[config.mk]
export PLATFORM = asap7
export DESIGN_NAME = cmd_grant_arbiter_aged_flat
export DESIGN_NICKNAME = d
export VERILOG_FILES = /design/src/rtl/cmd_grant_arbiter_aged_if.sv /design/src/rtl/cmd_grant_arbiter_aged.sv /design/src/flat_wrapper.sv
export SDC_FILE = /design/constraint.sdc
export NUM_CORES = 1
export LEC_CHECK = 0
export BUFFER_PORTS_ARGS = -buffer_cell BUFx2_ASAP7_75t_R
export CAP_MARGIN = 40
export CORE_MARGIN = 1
export CORE_UTILIZATION = 55
export CORNER = TC
export DETAILED_ROUTE_END_ITERATION = 6
export GPL_TIMING_DRIVEN = 0
export PLACE_DENSITY = 0.87
export REMOVE_ABC_BUFFERS = 1
export SLEW_MARGIN = 20
export SYNTH_ARGS = -nofsm -noshare
export SYNTH_HDL_FRONTEND = slang
export SYNTH_SLANG_ARGS = --single-unit
[constraint.sdc]
# times in ps, capacitances in fF
create_clock -name clk -period 860 [get_ports clk]
set_input_delay 172 -clock clk [delete_from_list [all_inputs] [get_ports clk]]
set_output_delay 172 -clock clk [all_outputs]
set_load 1 [all_outputs]
[src/rtl/cmd_grant_arbiter_aged_if.sv]
// CMD-bus grant handshake between the RankControllers and the channel arbiter.
// CMDGRANT_STATS_EN adds the per-rank grant and starvation counter outputs.
interface cmd_grant_arbiter_aged_if #(
  parameter int NUMRANK = 4,
  parameter int RW      = 3,
  parameter int WW      = 3
);
  logic [NUMRANK-1:0]    readyRdVector;
  logic [NUMRANK-1:0]    readyWrVector;
  logic [NUMRANK-1:0]    fsmWaitVector;
  logic [NUMRANK*RW-1:0] readReqCnt;
  logic [NUMRANK*WW-1:0] writeReqCnt;
  logic                  grantACK;
  logic                  writeMode;
  logic [NUMRANK-1:0]    CMDGrantVector;
  logic                  rankTransition;
  logic                  starveGrant;
`ifdef CMDGRANT_STATS_EN
  logic [NUMRANK*16-1:0] grantCount;
  logic [15:0]           starveCount;

  modport master (
    output readyRdVector, readyWrVector, fsmWaitVector, readReqCnt, writeReqCnt,
    output grantACK, writeMode,
    input  CMDGrantVector, rankTransition, starveGrant, grantCount, starveCount
  );
  modport slave (
    input  readyRdVector, readyWrVector, fsmWaitVector, readReqCnt, writeReqCnt,
    input  grantACK, writeMode,
    output CMDGrantVector, rankTransition, starveGrant, grantCount, starveCount
  );
`else
  modport master (
    output readyRdVector, readyWrVector, fsmWaitVector, readReqCnt, writeReqCnt,
    output grantACK, writeMode,
    input  CMDGrantVector, rankTransition, starveGrant
  );
  modport slave (
    input  readyRdVector, readyWrVector, fsmWaitVector, readReqCnt, writeReqCnt,
    input  grantACK, writeMode,
    output CMDGrantVector, rankTransition, starveGrant
  );
`endif
endinterface

[src/rtl/cmd_grant_arbiter_aged.sv]
// Channel CMD-bus arbiter: age override, then deepest queue, then round-robin; tRTR gap on rank switch.
// Optional CMDGRANT_STATS_EN adds saturating grant/starvation counters.
module cmd_grant_arbiter_aged #(
  parameter int NUMRANK            = 4,
  parameter int READCMDQUEUEDEPTH  = 8,
  parameter int WRITECMDQUEUEDEPTH = 8,
  parameter int AGELIMIT           = 16,
  parameter int TRTR               = 2
) (
  input logic                     clk,
  input logic                     rst,
  cmd_grant_arbiter_aged_if.slave bus
);
  localparam int RW = $clog2(READCMDQUEUEDEPTH);
  localparam int WW = $clog2(WRITECMDQUEUEDEPTH);
  localparam int CW = (RW > WW) ? RW : WW;
  localparam int AW = $clog2(AGELIMIT + 1);
  localparam int PW = $clog2(NUMRANK);
  localparam int GW = (TRTR > 1) ? $clog2(TRTR + 1) : 1;

  typedef enum logic [1:0] {IDLE, GRANT, GAP} state_t;

  state_t             state, state_d;
  logic [NUMRANK-1:0] grant, grant_d;
  logic               rt_q, rt_d, sg_q, sg_d;
  logic [GW-1:0]      gap_cnt, gap_d;
  logic [PW-1:0]      rr_ptr, last_rank;
  logic               last_valid, wm_q;
  logic [AW-1:0]      age [NUMRANK];

  logic [NUMRANK-1:0] avail, starve, deep, next_cmd;
  logic [CW-1:0]      cnt [NUMRANK];
  logic [CW-1:0]      max_cnt;
  logic               any_starve, ack_ok, mode_toggle;
  logic [PW-1:0]      g_idx, g_next, nc_idx, rr_eff;

  function automatic logic [NUMRANK-1:0] pick(input logic [NUMRANK-1:0] m, input logic [PW-1:0] ptr);
    logic [NUMRANK-1:0] r;
    logic               found;
    int unsigned        j;
    r     = '0;
    found = 1'b0;
    for (int unsigned k = 0; k < NUMRANK; k++) begin
      j = 32'(ptr) + k;
      if (j >= NUMRANK) j = j - NUMRANK;
      if (!found && m[PW'(j)]) begin
        r[PW'(j)] = 1'b1;
        found     = 1'b1;
      end
    end
    return r;
  endfunction

  function automatic logic [PW-1:0] idx_of(input logic [NUMRANK-1:0] oh);
    logic [PW-1:0] r;
    r = '0;
    for (int unsigned i = 0; i < NUMRANK; i++) begin
      if (oh[i]) r = r | PW'(i);
    end
    return r;
  endfunction

  always_comb begin
    avail = (bus.writeMode ? bus.readyWrVector : bus.readyRdVector) & ~bus.fsmWaitVector;
    for (int unsigned i = 0; i < NUMRANK; i++) begin
      cnt[i] = bus.writeMode ? CW'(bus.writeReqCnt[i*WW +: WW]) : CW'(bus.readReqCnt[i*RW +: RW]);
    end
  end

  always_comb begin
    max_cnt = '0;
    for (int unsigned i = 0; i < NUMRANK; i++) begin
      if (avail[i] && (cnt[i] > max_cnt)) max_cnt = cnt[i];
    end
  end

  always_comb begin
    starve = '0;
    deep   = '0;
    for (int unsigned i = 0; i < NUMRANK; i++) begin
      starve[i] = avail[i] && (age[i] == AW'(AGELIMIT));
      deep[i]   = avail[i] && (cnt[i] == max_cnt);
    end
  end

  // On an ACK cycle arbitration already uses the advanced pointer, so the
  // rank just served loses round-robin ties to its successors.
  always_comb begin
    ack_ok      = bus.grantACK && (|grant);
    mode_toggle = bus.writeMode != wm_q;
    g_idx       = idx_of(grant);
    g_next      = (g_idx == PW'(NUMRANK - 1)) ? '0 : g_idx + PW'(1);
    rr_eff      = ack_ok ? g_next : rr_ptr;
    any_starve  = |starve;
    next_cmd    = any_starve ? pick(starve, rr_eff) : pick(deep, rr_eff);
    nc_idx      = idx_of(next_cmd);
  end

  always_comb begin
    state_d = state;
    grant_d = grant;
    gap_d   = gap_cnt;
    rt_d    = 1'b0;
    sg_d    = 1'b0;
    case (state)
      IDLE: begin
        if (|next_cmd) begin
          if (!last_valid || (nc_idx == last_rank) || (TRTR == 0)) begin
            grant_d = next_cmd;
            rt_d    = last_valid && (nc_idx != last_rank);
            sg_d    = any_starve;
            state_d = GRANT;
          end else begin
            gap_d   = GW'(TRTR);
            state_d = GAP;
          end
        end
      end
      GRANT: begin
        if (ack_ok) begin
          if (next_cmd == '0) begin
            grant_d = '0;
            state_d = IDLE;
          end else if ((nc_idx == g_idx) || (TRTR == 0)) begin
            grant_d = next_cmd;
            rt_d    = nc_idx != g_idx;
            sg_d    = any_starve;
          end else begin
            grant_d = '0;
            gap_d   = GW'(TRTR);
            state_d = GAP;
          end
        end else if (((grant & avail) == '0) || mode_toggle) begin
          grant_d = '0;
          state_d = IDLE;
        end
      end
      GAP: begin
        if (gap_cnt <= GW'(1)) begin
          if (|next_cmd) begin
            grant_d = next_cmd;
            rt_d    = last_valid && (nc_idx != last_rank);
            sg_d    = any_starve;
            state_d = GRANT;
          end else begin
            state_d = IDLE;
          end
        end else begin
          gap_d = gap_cnt - GW'(1);
        end
      end
      default: begin
        grant_d = '0;
        state_d = IDLE;
      end
    endcase
  end

  always_ff @(posedge clk or negedge rst) begin
    if (!rst) begin
      state      <= IDLE;
      grant      <= '0;
      rt_q       <= 1'b0;
      sg_q       <= 1'b0;
      gap_cnt    <= '0;
      rr_ptr     <= '0;
      last_rank  <= '0;
      last_valid <= 1'b0;
      wm_q       <= 1'b0;
      for (int unsigned i = 0; i < NUMRANK; i++) age[i] <= '0;
    end else begin
      state   <= state_d;
      grant   <= grant_d;
      rt_q    <= rt_d;
      sg_q    <= sg_d;
      gap_cnt <= gap_d;
      wm_q    <= bus.writeMode;
      if (ack_ok) begin
        rr_ptr     <= g_next;
        last_rank  <= g_idx;
        last_valid <= 1'b1;
      end
      for (int unsigned i = 0; i < NUMRANK; i++) begin
        if (!avail[i] || (grant[i] && bus.grantACK)) age[i] <= '0;
        else if (age[i] != AW'(AGELIMIT)) age[i] <= age[i] + AW'(1);
      end
    end
  end

  assign bus.CMDGrantVector = grant;
  assign bus.rankTransition = rt_q;
  assign bus.starveGrant    = sg_q;

`ifdef CMDGRANT_STATS_EN
  logic [15:0] grant_count [NUMRANK];
  logic [15:0] starve_count;

  always_ff @(posedge clk or negedge rst) begin
    if (!rst) begin
      starve_count <= '0;
      for (int unsigned i = 0; i < NUMRANK; i++) grant_count[i] <= '0;
    end else begin
      if (sg_q && (starve_count != '1)) starve_count <= starve_count + 16'd1;
      for (int unsigned i = 0; i < NUMRANK; i++) begin
        if (ack_ok && grant[i] && (grant_count[i] != '1)) grant_count[i] <= grant_count[i] + 16'd1;
      end
    end
  end

  for (genvar gi = 0; gi < NUMRANK; gi++) begin : g_stats
    assign bus.grantCount[gi*16 +: 16] = grant_count[gi];
  end
  assign bus.starveCount = starve_count;
`endif
endmodule

[src/flat_wrapper.sv]
// flat-port wrapper written by rule: the top's interface ports become plain ports
module cmd_grant_arbiter_aged_flat 
#(
  parameter int NUMRANK            = 4,
  parameter int READCMDQUEUEDEPTH  = 8,
  parameter int WRITECMDQUEUEDEPTH = 8,
  parameter int AGELIMIT           = 16,
  parameter int TRTR               = 2
)
  (clk, rst, bus_readyRdVector, bus_readyWrVector, bus_fsmWaitVector, bus_readReqCnt, bus_writeReqCnt, bus_grantACK, bus_writeMode, bus_CMDGrantVector, bus_rankTransition, bus_starveGrant);
  cmd_grant_arbiter_aged_if #(.NUMRANK(NUMRANK), .RW(3), .WW(3)) bus_i ();
  input logic clk;
  input logic rst;
  input wire logic [$bits(bus_i.readyRdVector)-1:0] bus_readyRdVector;
  input wire logic [$bits(bus_i.readyWrVector)-1:0] bus_readyWrVector;
  input wire logic [$bits(bus_i.fsmWaitVector)-1:0] bus_fsmWaitVector;
  input wire logic [$bits(bus_i.readReqCnt)-1:0] bus_readReqCnt;
  input wire logic [$bits(bus_i.writeReqCnt)-1:0] bus_writeReqCnt;
  input wire logic [$bits(bus_i.grantACK)-1:0] bus_grantACK;
  input wire logic [$bits(bus_i.writeMode)-1:0] bus_writeMode;
  output wire logic [$bits(bus_i.CMDGrantVector)-1:0] bus_CMDGrantVector;
  output wire logic [$bits(bus_i.rankTransition)-1:0] bus_rankTransition;
  output wire logic [$bits(bus_i.starveGrant)-1:0] bus_starveGrant;
  assign bus_i.readyRdVector = bus_readyRdVector;
  assign bus_i.readyWrVector = bus_readyWrVector;
  assign bus_i.fsmWaitVector = bus_fsmWaitVector;
  assign bus_i.readReqCnt = bus_readReqCnt;
  assign bus_i.writeReqCnt = bus_writeReqCnt;
  assign bus_i.grantACK = bus_grantACK;
  assign bus_i.writeMode = bus_writeMode;
  assign bus_CMDGrantVector = bus_i.CMDGrantVector;
  assign bus_rankTransition = bus_i.rankTransition;
  assign bus_starveGrant = bus_i.starveGrant;
  cmd_grant_arbiter_aged #(.NUMRANK(NUMRANK), .READCMDQUEUEDEPTH(READCMDQUEUEDEPTH), .WRITECMDQUEUEDEPTH(WRITECMDQUEUEDEPTH), .AGELIMIT(AGELIMIT), .TRTR(TRTR)) u_core (.clk(clk), .rst(rst), .bus(bus_i));
endmodule
## Yosys cells after proc, flatten, opt, wreduce, memory -nomap -nowiden

Cells that the tools add are included.
W data, S select, Z words.

- Output and inout port bits: 6
- Input port bits: 40
- Register bits after elaboration: 36
- Bits in read-only memories: 0
- Logic and storage cells: 250
- Memories: 0
- Memory bits (writable): 0
- Bits in latches: 0

- Multiply operators: 0
- Reductions and logical operators: 59
- Mux-type cells: 108
- Eq/ne operators: 31
- Shift-type cells: 0
- $add $sub $neg: 13
- Div/mod/pow operators: 0
- Bitwise gates (word level): 9
- Magnitude comparators: 17

Operators by type and width:

| kind | number |
|---|---|
| $mux W4 | 18 |
| $mux W2 | 22 |
| $mux W5 | 8 |
| $mux W1 | 35 |
| $logic_and A1 B1 Y1 | 28 |
| $mux W3 | 8 |
| $or A4 B4 Y4 | 6 |
| $add A5 B1 Y5 const B | 4 |
| $eq A5 B5 Y1 const B | 4 |
| $ne A5 B5 Y1 const B | 4 |
| $bmux W1 S2 | 8 |
| $eq A3 B3 Y1 | 4 |
| $lt A2 B3 Y1 const B | 4 |
| $pmux W2 S3 | 2 |
| $pmux W4 S3 | 1 |
| $reduce_or A4 Y1 | 3 |
| $logic_not A1 Y1 | 11 |
| $ne A2 B1 Y1 const B | 5 |
| $sub A2 B1 Y2 const B | 5 |
| $ge A3 B3 Y1 const B | 3 |
| $gt A3 B3 Y1 | 3 |
| $and A4 B4 Y4 | 2 |
| $demux W1 S2 | 4 |
| $ge A2 B1 Y1 const B | 4 |
| other kinds (24) | 41 |

## Depth between registers and ports, before layout

Gate-level depths: netlist (run 1).

- Depth in word-level cells: 36
- Gate-level depth with buffers: 21
- Mapped depth without buffers: 18

## Worst setup path before layout (run 1)

OpenSTA, ideal clock, no wires.

- Kind: input to register
- Start: in bus_writeMode
- End: reg u_core.gap_cnt[0]
- Required time: 840.7 ps
- Setup slack: 80.9 ps
- Stages on the path: 20
- Library setup time: 19.3 ps
- Data arrival time: 759.8 ps
- Buffers on the path: 2
- Cells stage by stage: BUFx6f > INVx2 > BUFx6f > AO21x1 > AO32x1 > OR3x1 > AO32x1 > OR3x1 > AO211x2 > NAND2x2 > AO21x2 > XNOR2x2 > AND3x2 > OR5x1 > AND3x2 > AO21x1 > AND4x1 > OR5x1 > NAND3x1 > AO21x1

- Word-level cells in the longest chain between the ends: 35
- Elaborated cells between the ends (all ways): 93
- Classes of those cells: 4 x order compare; 10 x eq/ne; 43 x mux; 7 x bitwise; 29 x reduce/logical

Ends and longest elaborated chain:

| what | line | source |
|---|---|---|
| start, declared | flat_wrapper.sv:20 | `input wire logic [$bits(bus_i.writeMode)-1:0] bus_writeMode;` |
| $mux W3 or $mux W4 (tied branches) | cmd_grant_arbiter_aged.sv:66, cmd_grant_arbiter_aged.sv:64 |  |
| $gt A3 B1 Y1 or $and A4 B4 Y4 (tied branches) | cmd_grant_arbiter_aged.sv:73, cmd_grant_arbiter_aged.sv:64 |  |
| $logic_and A1 B1 Y1 | cmd_grant_arbiter_aged.sv:73 | `if (avail[i] && (cnt[i] > max_cnt)) max_cnt = cnt[i];` |
| $mux W3 | cmd_grant_arbiter_aged.sv:73 |  |
| $gt A3 B3 Y1 | cmd_grant_arbiter_aged.sv:73 |  |
| $logic_and A1 B1 Y1 | cmd_grant_arbiter_aged.sv:73 |  |
| $mux W3 | cmd_grant_arbiter_aged.sv:73 |  |
| $gt A3 B3 Y1 | cmd_grant_arbiter_aged.sv:73 |  |
| [18 not listed] | -- |  |
| $mux W4 | cmd_grant_arbiter_aged.sv:46 | `if (!found && m[PW'(j)]) begin` |
| $mux W4 * | cmd_grant_arbiter_aged.sv:95 | `next_cmd = any_starve ? pick(starve, rr_eff) : pick(deep, rr_eff);` |
| $mux W1 | cmd_grant_arbiter_aged.sv:58 | `if (oh[i]) r = r \| PW'(i);` |
| $mux W2 (2 in series) | cmd_grant_arbiter_aged.sv:58 |  |
| $eq A2 B2 Y1 | cmd_grant_arbiter_aged.sv:108 | `if (!last_valid \|\| (nc_idx == last_rank) \|\| (TRTR == 0)) begin` |
| $logic_or A1 B1 Y1 | cmd_grant_arbiter_aged.sv:108 |  |
| $ne A2 B2 Y1 (no source line) | -- |  |
| $reduce_and A7 Y1 (no source line) * | -- |  |
| end signal, assigned | cmd_grant_arbiter_aged.sv:176 | `gap_cnt <= gap_d;` |
| end, declared | cmd_grant_arbiter_aged.sv:26 | `logic [GW-1:0] gap_cnt, gap_d;` |

Every way passes the cells marked *; elsewhere a longest branch is shown, timed or not. The select of a mux whose other input is x is not followed.
A chain may end at the register's enable or synchronous reset.

## Final worst setup path (run 1)

Ends and elaborated chain as after synthesis.

==> results.json, run 1 <==
{
  "synthCells": 387,
  "clk_pin_slew_worst_paths_ps": 36,
  "fp.dieH_um": 11.43,
  "area_growth_pct": 13.76,
  "cts-root-buf": "BUFx2",
  "crit_type": "in -> reg",
  "mostFrequentLayoutCells": "BUFx2 (50), AND2x2 (40), INVx1 (38)",
  "final_hold_viol_count": 0,
  "worst_setup_path_end_kind": "flop",
  "status": "finished, final reports clean",
  "holdWs_ps": 57.07,
  "vias": 3762,
  "antenna_cells": 0,
  "yosysSeqAreaShare": 0.2787,
  "yosys.area.top_type": "DFFASRHQNx1",
  "final_cells": 532,
  "cp_top_family": "compound AO/OA/AOI/OAI gates",
  "finalCriticalPeriod_ps": 831.0,
  "timing.final.crit_share": 0.9663,
  "fmax_mhz": 1203,
  "drt-pass1-iter-count": 3,
  "synth_cell_types": 39,
  "synth_area_um2": 48.96,
  "grt_pass1_vias": 3605,
  "synth_flop_cell": "DFFASRHQNx1",
  "synth_area_leaders": "DFFASRHQNx1 (28%), AND2x2 (7.1%), OA21x2 (5.4%), AO21x1 (5.2%), NAND2x1 (4.6%)",
  "port_buffers": 45,
  "setup_viol": 0,
  "final_max_slew_viol_count": 0,
  "start_kind": "primary input",
  "critPathSlowestCell": "OR5x1",
  "p_leak_nw": 41.96,
  "place_area_um2": 54.79,
  "std_cell_rows": 34,
  "dp_hpwl_um": 758.9,
  "worstMarginPinSlew_ps": 153.6,
  "grt_pass1_wl_um": 1572,
  "worstPathRequired_ps": 896,
  "die_x_um": 11.43,
  "layout_commonest_cell": "BUFx2",
  "post-route-cell-area_um2": 55.70,
  "async_flop_share": 1.000,
  "pin_count": 46,
  "max_stage_delay_ps": 55,
  "drt_iter0_markers": 105,
  "ir_worst_vdd_mv": 1.279,
  "wirelength_um": 922,
  "cts_buffers": 5,
  "drive_above_1_share": 0.3599,
  "maxCapViolations": 0,
  "cp_max_fo": 26,
  "hold_path.class": "reg -> reg",
  "synth_warnings": 1,
  "setup-tns-final_ps": 0,
  "layout.nets": 503,
  "crit_chain": "BUFx2 > INVx4 > AO21x1 > AO32x1 > OR3x1 > AO32x1 > OR3x1 > AO211x2 > AND3x1 > OR2x2 > XNOR2x1 > OR3x1 > OA21x2 > OA211x2 > OA21x2 > AO221x1 > OR5x1 > NAND3x1 > AO21x1",
  "initial_utilization": 0.5676,
  "critical_path_buf_inv_count": 2,
  "grt-ovfl-total": 0,
  "synth_seq_cells": 36,
  "drtAntennaViolNets": 0,
  "p_per_area_nw_per_um2": 3800,
  "clockBufferDepth": 2,
  "fin_skew_ps": 5.289,
  "rsz0062_at_grt": "false",
  "dp.cells": 524,
  "viasPerCell": 7.071,
  "grt_max_degree": 37,
  "cts_hold_buf": 0,
  "htreeDepth": 2,
  "place_congestion": 0.5862,
  "cts_setup_buffers": 0,
  "cts_resized": 0,
  "syn_area_per_cell_um2": 0.1265,
  "grt_use_total": 0.08745,
  "slew_headroom": 0.5201,
  "wl_per_cell_um": 1.733,
  "crit_arrival_ps": 867,
  "clk_latency_ps": 54,
  "drcViolationCount": 0,
  "synth_top_area_frac": 0.2787,
  "cts_tree": "done",
  "clock_sinks": 36,
  "die-area_um2": 130.7,
  "coreArea_um2": 86.26,
  "n_fill_cell": 443,
  "worst_path_most_repeated_cell": "OR3x1"
}
-- metal layers --
metal	global-route usage	routed length, um	share of wire
M7	0	0	0
M6	0	0	0
M5	0.01835	14	0.015
M4	0.02585	93	0.10
M3	0.1902	479	0.52
M2	0.1886	334	0.36
-- final timing paths --
kind                                                     startpoint                              end  slack, ps  cells after the start
setup / recovery                                      bus_writeMode    u_core.gap_cnt[0]$_DFFE_PN0P_         29                     19
hold / removal                        u_core.last_valid$_DFFE_PN0P_    u_core.last_valid$_DFFE_PN0P_         57                      1
setup reg to reg           u_core.bus.CMDGrantVector[3]$_DFFE_PN0P_    u_core.gap_cnt[0]$_DFFE_PN0P_        268                     13
hold reg to reg                       u_core.last_valid$_DFFE_PN0P_    u_core.last_valid$_DFFE_PN0P_         57                      1
max in group asynchronous                                       rst  u_core.last_rank[1]$_DFFE_PN0P_        687                      1
min in group asynchronous                                       rst        u_core.age[4]$_DFFE_PN0P_        141                      1
-- through the flow --
step	util	power [mW]	setup WS, ps
after floorplan	-	0.1602	78.36
after global placement	0.6352	0.1758	-36.13
after detailed placement	0.6352	0.1780	-45.01
after CTS	0.6454	0.2110	12.13
after global routing	0.6457	0.2202	5.048
final	0.6457	0.2116	28.99
-- synthesized netlist by cell type, drive strengths merged (5+ instances only) --
library cell   n
AND2          40
AND3          26
AND4          10
AO21          30
AO32          16
AOI21         15
BUF           11
DFFASRHQN     36
INV           39
NAND2         27
NOR2          10
NOR3           5
OA21          26
OAI21         11
OAI22          5
OR2           14
OR3           13
XNOR2         12
XOR2           7
-- layout make-up --
class	instances	area [um^2]	area share
Multi-Input combinational cell	300	32.59	0.5851
Sequential cell	36	13.65	0.2450
Timing Repair Buffer	45	3.281	0.05890
Tap cell	68	1.983	0.03560
Inverter	39	1.750	0.03141
Tie cell	36	1.575	0.02827
Clock buffer	7	0.7727	0.01387
Clock inverter	1	0.1021	0.001832
-- worst reg2reg max path: stages (launching register included) --
cell	delay [ps]
DFFASRHQNx1	89
NAND2x1	43
OAI21x1	48
NOR2x1	31
AOI21x1	41
INVx1	54
NAND2x1	47
OA21x2	32
AND3x2	31
AOI221x1	19
AO221x1	38
OR5x1	56
NAND3x1	24
AO21x1	24
-- where the power goes --
group / switching, mW / internal, mW / leakage [nW]
Sequential: 0.00930 / 0.0433 / 5.47
Combinational: 0.0678 / 0.0574 / 35.4
Clock: 0.0174 / 0.0164 / 1.08
Total: 0.0946 / 0.117 / 42.0
-- flip-flops by register name (all words and copies together) (netlist names) --
name / count
u_core.last_valid: 1
u_core.wm_q: 1
u_core.rr_ptr: 2
u_core.state: 2
u_core.gap_cnt: 2
u_core.last_rank: 2
u_core.bus.CMDGrantVector: 4
u_core.bus.starveGrant: 1
u_core.age: 20
u_core.bus.rankTransition: 1
-- logic make-up after synthesis --
kind of cell,after synthesis,synth area share
flip-flops,36,0.2787
XOR/XNOR,19,0.06284
AO/OA/AOI/OAI,125,0.3038
other,1,0.0008934
buffers and inverters,50,0.05479
AND/OR/NAND/NOR,156,0.2990
(Power assumes the default switching activity.)
==> inputs of run 2 (changes only) <==
--- a/config.mk
+++ b/config.mk
@@ -5,14 +5,14 @@
 export SDC_FILE = /design/constraint.sdc
 export NUM_CORES = 1
 export LEC_CHECK = 0
+export ABC_AREA = 1
 export BUFFER_PORTS_ARGS = -buffer_cell BUFx2_ASAP7_75t_R
 export CAP_MARGIN = 40
-export CORE_MARGIN = 1
 export CORE_UTILIZATION = 55
 export CORNER = TC
 export DETAILED_ROUTE_END_ITERATION = 6
 export GPL_TIMING_DRIVEN = 0
-export PLACE_DENSITY = 0.87
+export PLACE_DENSITY = 0.85
 export REMOVE_ABC_BUFFERS = 1
 export SLEW_MARGIN = 20
 export SYNTH_ARGS = -nofsm -noshare
==> run 2 against run 1 <==
  * The run now ends with negative setup slack unresolved
  * First-iteration DRC count is 3.8% lower
  * Clock power is 2% higher
  * Maximum frequency is 9.4% lower
  * Combinational power grew to 4.1 times the previous value
  * Synthesized cell count is 61% higher
  * Sequential share of layout area is 8.8 points lower
  * Wire length is 89% higher
  * Count of clock-buffer cells in the layout is 1 lower
  * Critical path type unchanged
  * Highest routed layer unchanged
==> results.json, run 2 <==
{
  "status": "finished with violations",
  "failed_checks": "negative setup slack",
  "wl_m3_um": 963,
  "coreArea_um2": 124.3,
  "hold_depth": 1,
  "vias": 6182,
  "rsz0062_at_grt": "true",
  "max_stage_delay_ps": 45,
  "initial_utilization": 0.5609,
  "p_per_area_nw_per_um2": 6956,
  "synth_most_common_cell": "INVx1",
  "clockBufferDepth": 2,
  "hold_start": "u_core.last_valid$_DFFE_PN0P_",
  "crit_type": "in -> reg",
  "clk_pin_slew_worst_paths_ps": 23,
  "fp.dieH_um": 13.26,
  "place_congestion": 0.5601,
  "fin_util": 0.6981,
  "final_max_slew_viol_count": 0,
  "synthCells": 625,
  "viasPerCell": 7.122,
  "synth_area_leaders": "DFFASRHQNx1 (20%), AOI21x1 (12%), OAI21x1 (12%), NAND2x1 (11%), NOR2x1 (7.8%)",
  "grt_use_total": 0.1155,
  "cp_max_fo": 8,
  "final_cells": 868,
  "start_kind": "primary input",
  "top_register": "u_core.age",
  "worstReg2RegEnd": "u_core.bus.CMDGrantVector[1]$_DFFE_PN0P_",
  "cts_buffers": 5,
  "ir_worst_vdd_mv": 4.828,
  "synth_warnings": 1,
  "layout.nets": 825,
  "cts-root-buf": "BUFx4",
  "grt_pass1_wl_um": 2721,
  "dp_slack_ps": -255.7,
  "crit_arrival_ps": 954,
  "drcViolationCount": 0,
  "std_cell_rows": 41,
  "worst_path_most_repeated_cell": "AOI21x1",
  "synth_seq_cells": 36,
  "die-area_um2": 175.8,
  "wl_m4_um": 184,
  "critPathSlowestCell": "XOR2x2",
  "antenna_cells": 0,
  "htreeDepth": 2,
  "pin_count": 46,
  "drive_above_1_share": 0.2850,
  "synth_cell_types": 35,
  "r2r-start": "u_core.bus.CMDGrantVector[3]$_DFFE_PN0P_",
  "synth_top_area_frac": 0.1957,
  "drt_iter0_markers": 101,
  "setup_viol": 10,
  "drtAntennaViolNets": 0,
  "synth_flop_cell": "DFFASRHQNx1",
  "p_total_uw": 603.7,
  "synth_common_cells": "INVx1 (114), NAND2x1 (88), AOI21x1 (70), OAI21x1 (69), NOR2x1 (62)",
  "maxCapViolations": 0,
  "worstMarginPinSlew_ps": 157.4,
  "dp_hpwl_um": 1099,
  "dp.cells": 776,
  "grt_pass1_vias": 5830,
  "cts_tree": "done",
  "layout_commonest_cell": "INVx1",
  "cts_hold_buf": 0,
  "area_growth_pct": 24.46,
  "largest_reg_flops": 20,
  "fmax_mhz": 1090,
  "finalCriticalPeriod_ps": 917.2,
  "synth_area_um2": 69.74,
  "p_leak_nw": 68.22,
  "grt-ovfl-total": 0,
  "clk_latency_ps": 56,
  "drt-pass1-iter-count": 4,
  "r2r_slack_ps": 5,
  "worst_setup_path_end_kind": "flop",
  "yosysSeqAreaShare": 0.1957,
  "syn_area_per_cell_um2": 0.1116,
  "wirelength_um": 1740,
  "grt_max_degree": 37,
  "hold_path.class": "reg -> reg",
  "yosys.area.top_type": "DFFASRHQNx1",
  "die_x_um": 13.26,
  "async_flop_share": 1.000,
  "port_buffers": 45,
  "mostFrequentLayoutCells": "INVx1 (110), NAND2x1 (81), AOI21x1 (70)",
  "final_hold_viol_count": 0,
  "timing.final.crit_share": 1.066,
  "slew_headroom": 0.5082,
  "route.layer.m2.wl_um": 536,
  "fin_skew_ps": 3.241,
  "holdWs_ps": 62.39,
  "clock_sinks": 36,
  "worstRegToRegCells": 22,
  "setup_ws_ps": -57.15,
  "wl_per_cell_um": 2.005,
  "worstPathRequired_ps": 897,
  "hold_end": "u_core.last_valid$_DFFE_PN0P_"
}
-- run 2: changes by cell type after synthesis, sizes merged, moves of 10 or more --
cell,previous run,this run
OR3,13,3
OAI21,11,69
OA21,26,11
AO32,16,1
AOI21,15,70
NAND2,27,97
NAND3,3,25
AND2,40,19
INV,39,119
NOR2,10,70
XNOR2,12,0
-- run 2: cell families after synthesis --
group,synth area share
AND/OR/NAND/NOR,0.3849
AO/OA/AOI/OAI,0.3042
buffers and inverters,0.09847
flip-flops,0.1957
XOR/XNOR,0.01610
other,0.0006272
-- run 2: final cells by class --
class,count,area (um^2)
multi-input cells,457,50.55
fillers,486,37.54
flip-flops and latches,36,13.65
repair buffers,130,12.31
inverters,119,5.453
well taps,82,2.391
tie cells,36,1.575
clock buffers,6,0.7144
clock inverters,2,0.1604
-- run 2: stage by stage --
step | area [um^2] | TNS, ps
global placement | 75.38 | -2505
finish | 86.79 | -471.4
floorplan | 69.71 | -723.2
global route | 86.79 | -688.0
CTS | 84.96 | -149.3
detailed placement | 75.52 | -2382
-- run 2: critical path: cells and delay by family --
family | cells | cell delay, ps
compound gates | 14 | 300
simple gates | 13 | 247
buf+inv | 9 | 175
xor+xnor | 1 | 45
-- run 2: timing repair --
action / CTS / global route
resized for setup: 33 / 1
setup endpoints to repair: 10 / 10
cloned: 3 / 0
pin swaps: 88 / 22
setup buffers: 62 / 20
-- run 2: how the worst max path moves through the flow --
| stage | from | endpoint | slack, ps |
|---|---|---|---|
| after floorplan | bus_writeMode | u_core.bus.CMDGrantVector[0]$_DFFE_PN0P_ | -89 |
| after global placement | bus_writeMode | u_core.bus.CMDGrantVector[0]$_DFFE_PN0P_ | -268 |
| after detailed placement | bus_writeMode | u_core.bus.CMDGrantVector[2]$_DFFE_PN0P_ | -256 |
| after CTS | bus_writeMode | u_core.bus.CMDGrantVector[1]$_DFFE_PN0P_ | -25 |
| after global routing | bus_writeMode | u_core.bus.CMDGrantVector[1]$_DFFE_PN0P_ | -79 |
| final | bus_writeMode | u_core.bus.CMDGrantVector[1]$_DFFE_PN0P_ | -57 |
-- run 2: per-layer routing --
layer	vias to the layer above	GRT usage	part of all wire
M1	2307	-	-
M2	3327	0.2397	0.31
M3	483	0.2709	0.55
M4	65	0.02204	0.11
M5	0	0.02191	0.032
M6	0	0	0
M7	-	0	0
-- run 2: report_power, final --
part | switching (mW) | internal (mW) | total, mW
clock | 0.0180 | 0.0164 | 0.0344
combinational | 0.304 | 0.211 | 0.515
sequential | 0.00757 | 0.0469 | 0.0545
total | 0.330 | 0.274 | 0.604
==> inputs of run 3 (changes only) <==
--- a/config.mk
+++ b/config.mk
@@ -8,11 +8,12 @@
 export ABC_AREA = 1
 export BUFFER_PORTS_ARGS = -buffer_cell BUFx2_ASAP7_75t_R
 export CAP_MARGIN = 40
-export CORE_UTILIZATION = 55
+export CORE_UTILIZATION = 35
 export CORNER = TC
 export DETAILED_ROUTE_END_ITERATION = 6
 export GPL_TIMING_DRIVEN = 0
-export PLACE_DENSITY = 0.85
+export PLACE_DENSITY = 0.63
+export RECOVER_POWER = 100
 export REMOVE_ABC_BUFFERS = 1
 export SLEW_MARGIN = 20
 export SYNTH_ARGS = -nofsm -noshare
==> constraint.sdc (replaced) <==
# times in ps, capacitances in fF
create_clock -name clk -period 1190 [get_ports clk]
set_input_delay 238 -clock clk [delete_from_list [all_inputs] [get_ports clk]]
set_output_delay 238 -clock clk [all_outputs]
set_load 1 [all_outputs]
==> run 3 against run 2 <==
  * Count of clock-buffer cells in the layout increased by 1
  * Critical path type unchanged
  * Highest routed layer unchanged
  * Sequential power fell by 29%
  * Critical path depth shrank 3
  * Clock skew rose by 0.39 ps
  * Largest power group unchanged
  * The flow now finishes without violations
==> results.json, run 3 (synthesized netlist as in run 2, its figures left out) <==
{
  "crit_type": "in -> reg",
  "place_congestion": 0.5500,
  "drtAntennaViolNets": 0,
  "p_leak_nw": 52.40,
  "grt_use_total": 0.06043,
  "coreArea_um2": 193.3,
  "rsz0062_at_grt": "false",
  "worst_path_most_repeated_cell": "OAI21x1",
  "grt.busiest_layer": "M2",
  "cts_resized": 0,
  "top_register": "u_core.age",
  "fin_skew_ps": 3.630,
  "finalCriticalPeriod_ps": 1145,
  "timing.final.crit_share": 0.9619,
  "r2r_slack_ps": 300,
  "clk_latency_ps": 56,
  "drt-pass1-iter-count": 4,
  "grtUsagem3": 0.1199,
  "layout.nets": 741,
  "grt_use_m4": 0.01110,
  "p_total_uw": 340.2,
  "fp.dieH_um": 16.12,
  "mostFrequentLayoutCells": "INVx1 (115), NAND2x1 (90), AOI21x1 (70)",
  "hold_path.class": "reg -> reg",
  "area_growth_pct": 9.952,
  "grt_max_degree": 39,
  "cp_max_fo": 38,
  "cts-root-buf": "BUFx4",
  "grtUsagem2": 0.1498,
  "cts_setup_buffers": 0,
  "pin_count": 46,
  "cts_tree": "done",
  "largest_reg_flops": 20,
  "start_kind": "primary input",
  "cts_buffers": 5,
  "clk_pin_slew_worst_paths_ps": 24,
  "final_cells": 804,
  "drt_iter0_markers": 88,
  "wirelength_um": 1276,
  "grt-ovfl-total": 0,
  "p_per_area_nw_per_um2": 4437,
  "worst_setup_path_end_kind": "flop",
  "ir_worst_vdd_mv": 1.651,
  "critPathSlowestCell": "BUFx2",
  "grt_pass1_wl_um": 2155,
  "clock_sinks": 36,
  "dp.cells": 796,
  "worstMarginPinSlew_ps": 205.1,
  "drcViolationCount": 0,
  "setup_viol": 0,
  "dp_hpwl_um": 1076,
  "viasPerCell": 6.428,
  "cts_hold_buf": 0,
  "clockBufferDepth": 2,
  "layout_commonest_cell": "INVx1",
  "fmax_mhz": 873.6,
  "drive_above_1_share": 0.1667,
  "maxCapViolations": 0,
  "worstPathRequired_ps": 1226,
  "crit_arrival_ps": 1181,
  "max_stage_delay_ps": 80,
  "std_cell_rows": 51,
  "htreeDepth": 2,
  "status": "finished, final reports clean",
  "grt_pass1_vias": 4721,
  "initial_utilization": 0.3607,
  "fin_util": 0.3966,
  "final_hold_viol_count": 0,
  "slew_headroom": 0.3590,
  "final_max_slew_viol_count": 0,
  "antenna_cells": 0,
  "die-area_um2": 259.7,
  "vias": 5168,
  "n_fill_cell": 1062,
  "wl_per_cell_um": 1.587,
  "port_buffers": 45,
  "die_x_um": 16.12
}
[run 3: changes by cell type in the layout (fill, tap and decap cells not counted), sizes merged]
cell / delta
INV: -1
BUF: -83
[run 3: where the power goes]
| part | leakage, nW | switching, mW | internal, mW |
|---|---|---|---|
| clock network | 0.861 | 0.0127 | 0.00979 |
| logic | 46.0 | 0.189 | 0.0892 |
| registers | 5.54 | 0.00505 | 0.0339 |
[run 3: path summary, 6_finish.rpt]
path / endpoint / depth (start not counted) / startpoint
setup / recovery: u_core.bus.CMDGrantVector[1]$_DFFE_PN0P_ / 34 / bus_writeMode
min in group asynchronous: u_core.age[18]$_DFFE_PN0P_ / 1 / rst
max in group asynchronous: u_core.last_rank[0]$_DFFE_PN0P_ / 1 / rst
hold / removal: u_core.last_valid$_DFFE_PN0P_ / 1 / u_core.last_valid$_DFFE_PN0P_
hold reg to reg: u_core.last_valid$_DFFE_PN0P_ / 1 / u_core.last_valid$_DFFE_PN0P_
setup reg to reg: u_core.bus.CMDGrantVector[0]$_DFFE_PN0P_ / 20 / u_core.bus.CMDGrantVector[3]$_DFFE_PN0P_
[run 3: area by class of cell]
class	instances	area (um^2)	area share
tie	36	1.575	0.02054
timing repair buffer	46	3.426	0.04469
clock inverter	1	0.1021	0.001331
clock buffer	7	0.6561	0.008557
inverter	119	5.293	0.06902
multi-input combinational	457	49.00	0.6391
sequential	36	13.65	0.1780
tap	102	2.974	0.03879
[run 3: per-stage QoR]
step / hold WS, ps / setup TNS, ps / area, um^2 / worst slack, ps
final: 60.31 / 0 / 76.68 / 45.37
after global routing: 63.79 / 0 / 76.68 / 6.157
after CTS: 60.85 / 0 / 76.87 / 57.28
after detailed placement: 61.13 / -15.57 / 76.11 / -5.747
after global placement: 61.33 / -188.0 / 75.96 / -33.66
after floorplan: 59.16 / 0 / 69.71 / 174.8
[run 3: routing by layer]
| metal | wire, um | part of all wire |
|---|---|---|
| M2 | 555 | 0.43 |
| M3 | 625 | 0.49 |
| M4 | 66 | 0.052 |
| M5 | 29 | 0.023 |
| M6 | 0 | 0 |
| M7 | 0 | 0 |
[run 3: worst max-delay path: cells and delay by family]
family	cells	cell delay, ps
xor gates and xnor gates	1	45
buffers and inverters	3	128
AOI/OAI and AO/OA	14	388
and+or+nand+nor	16	343
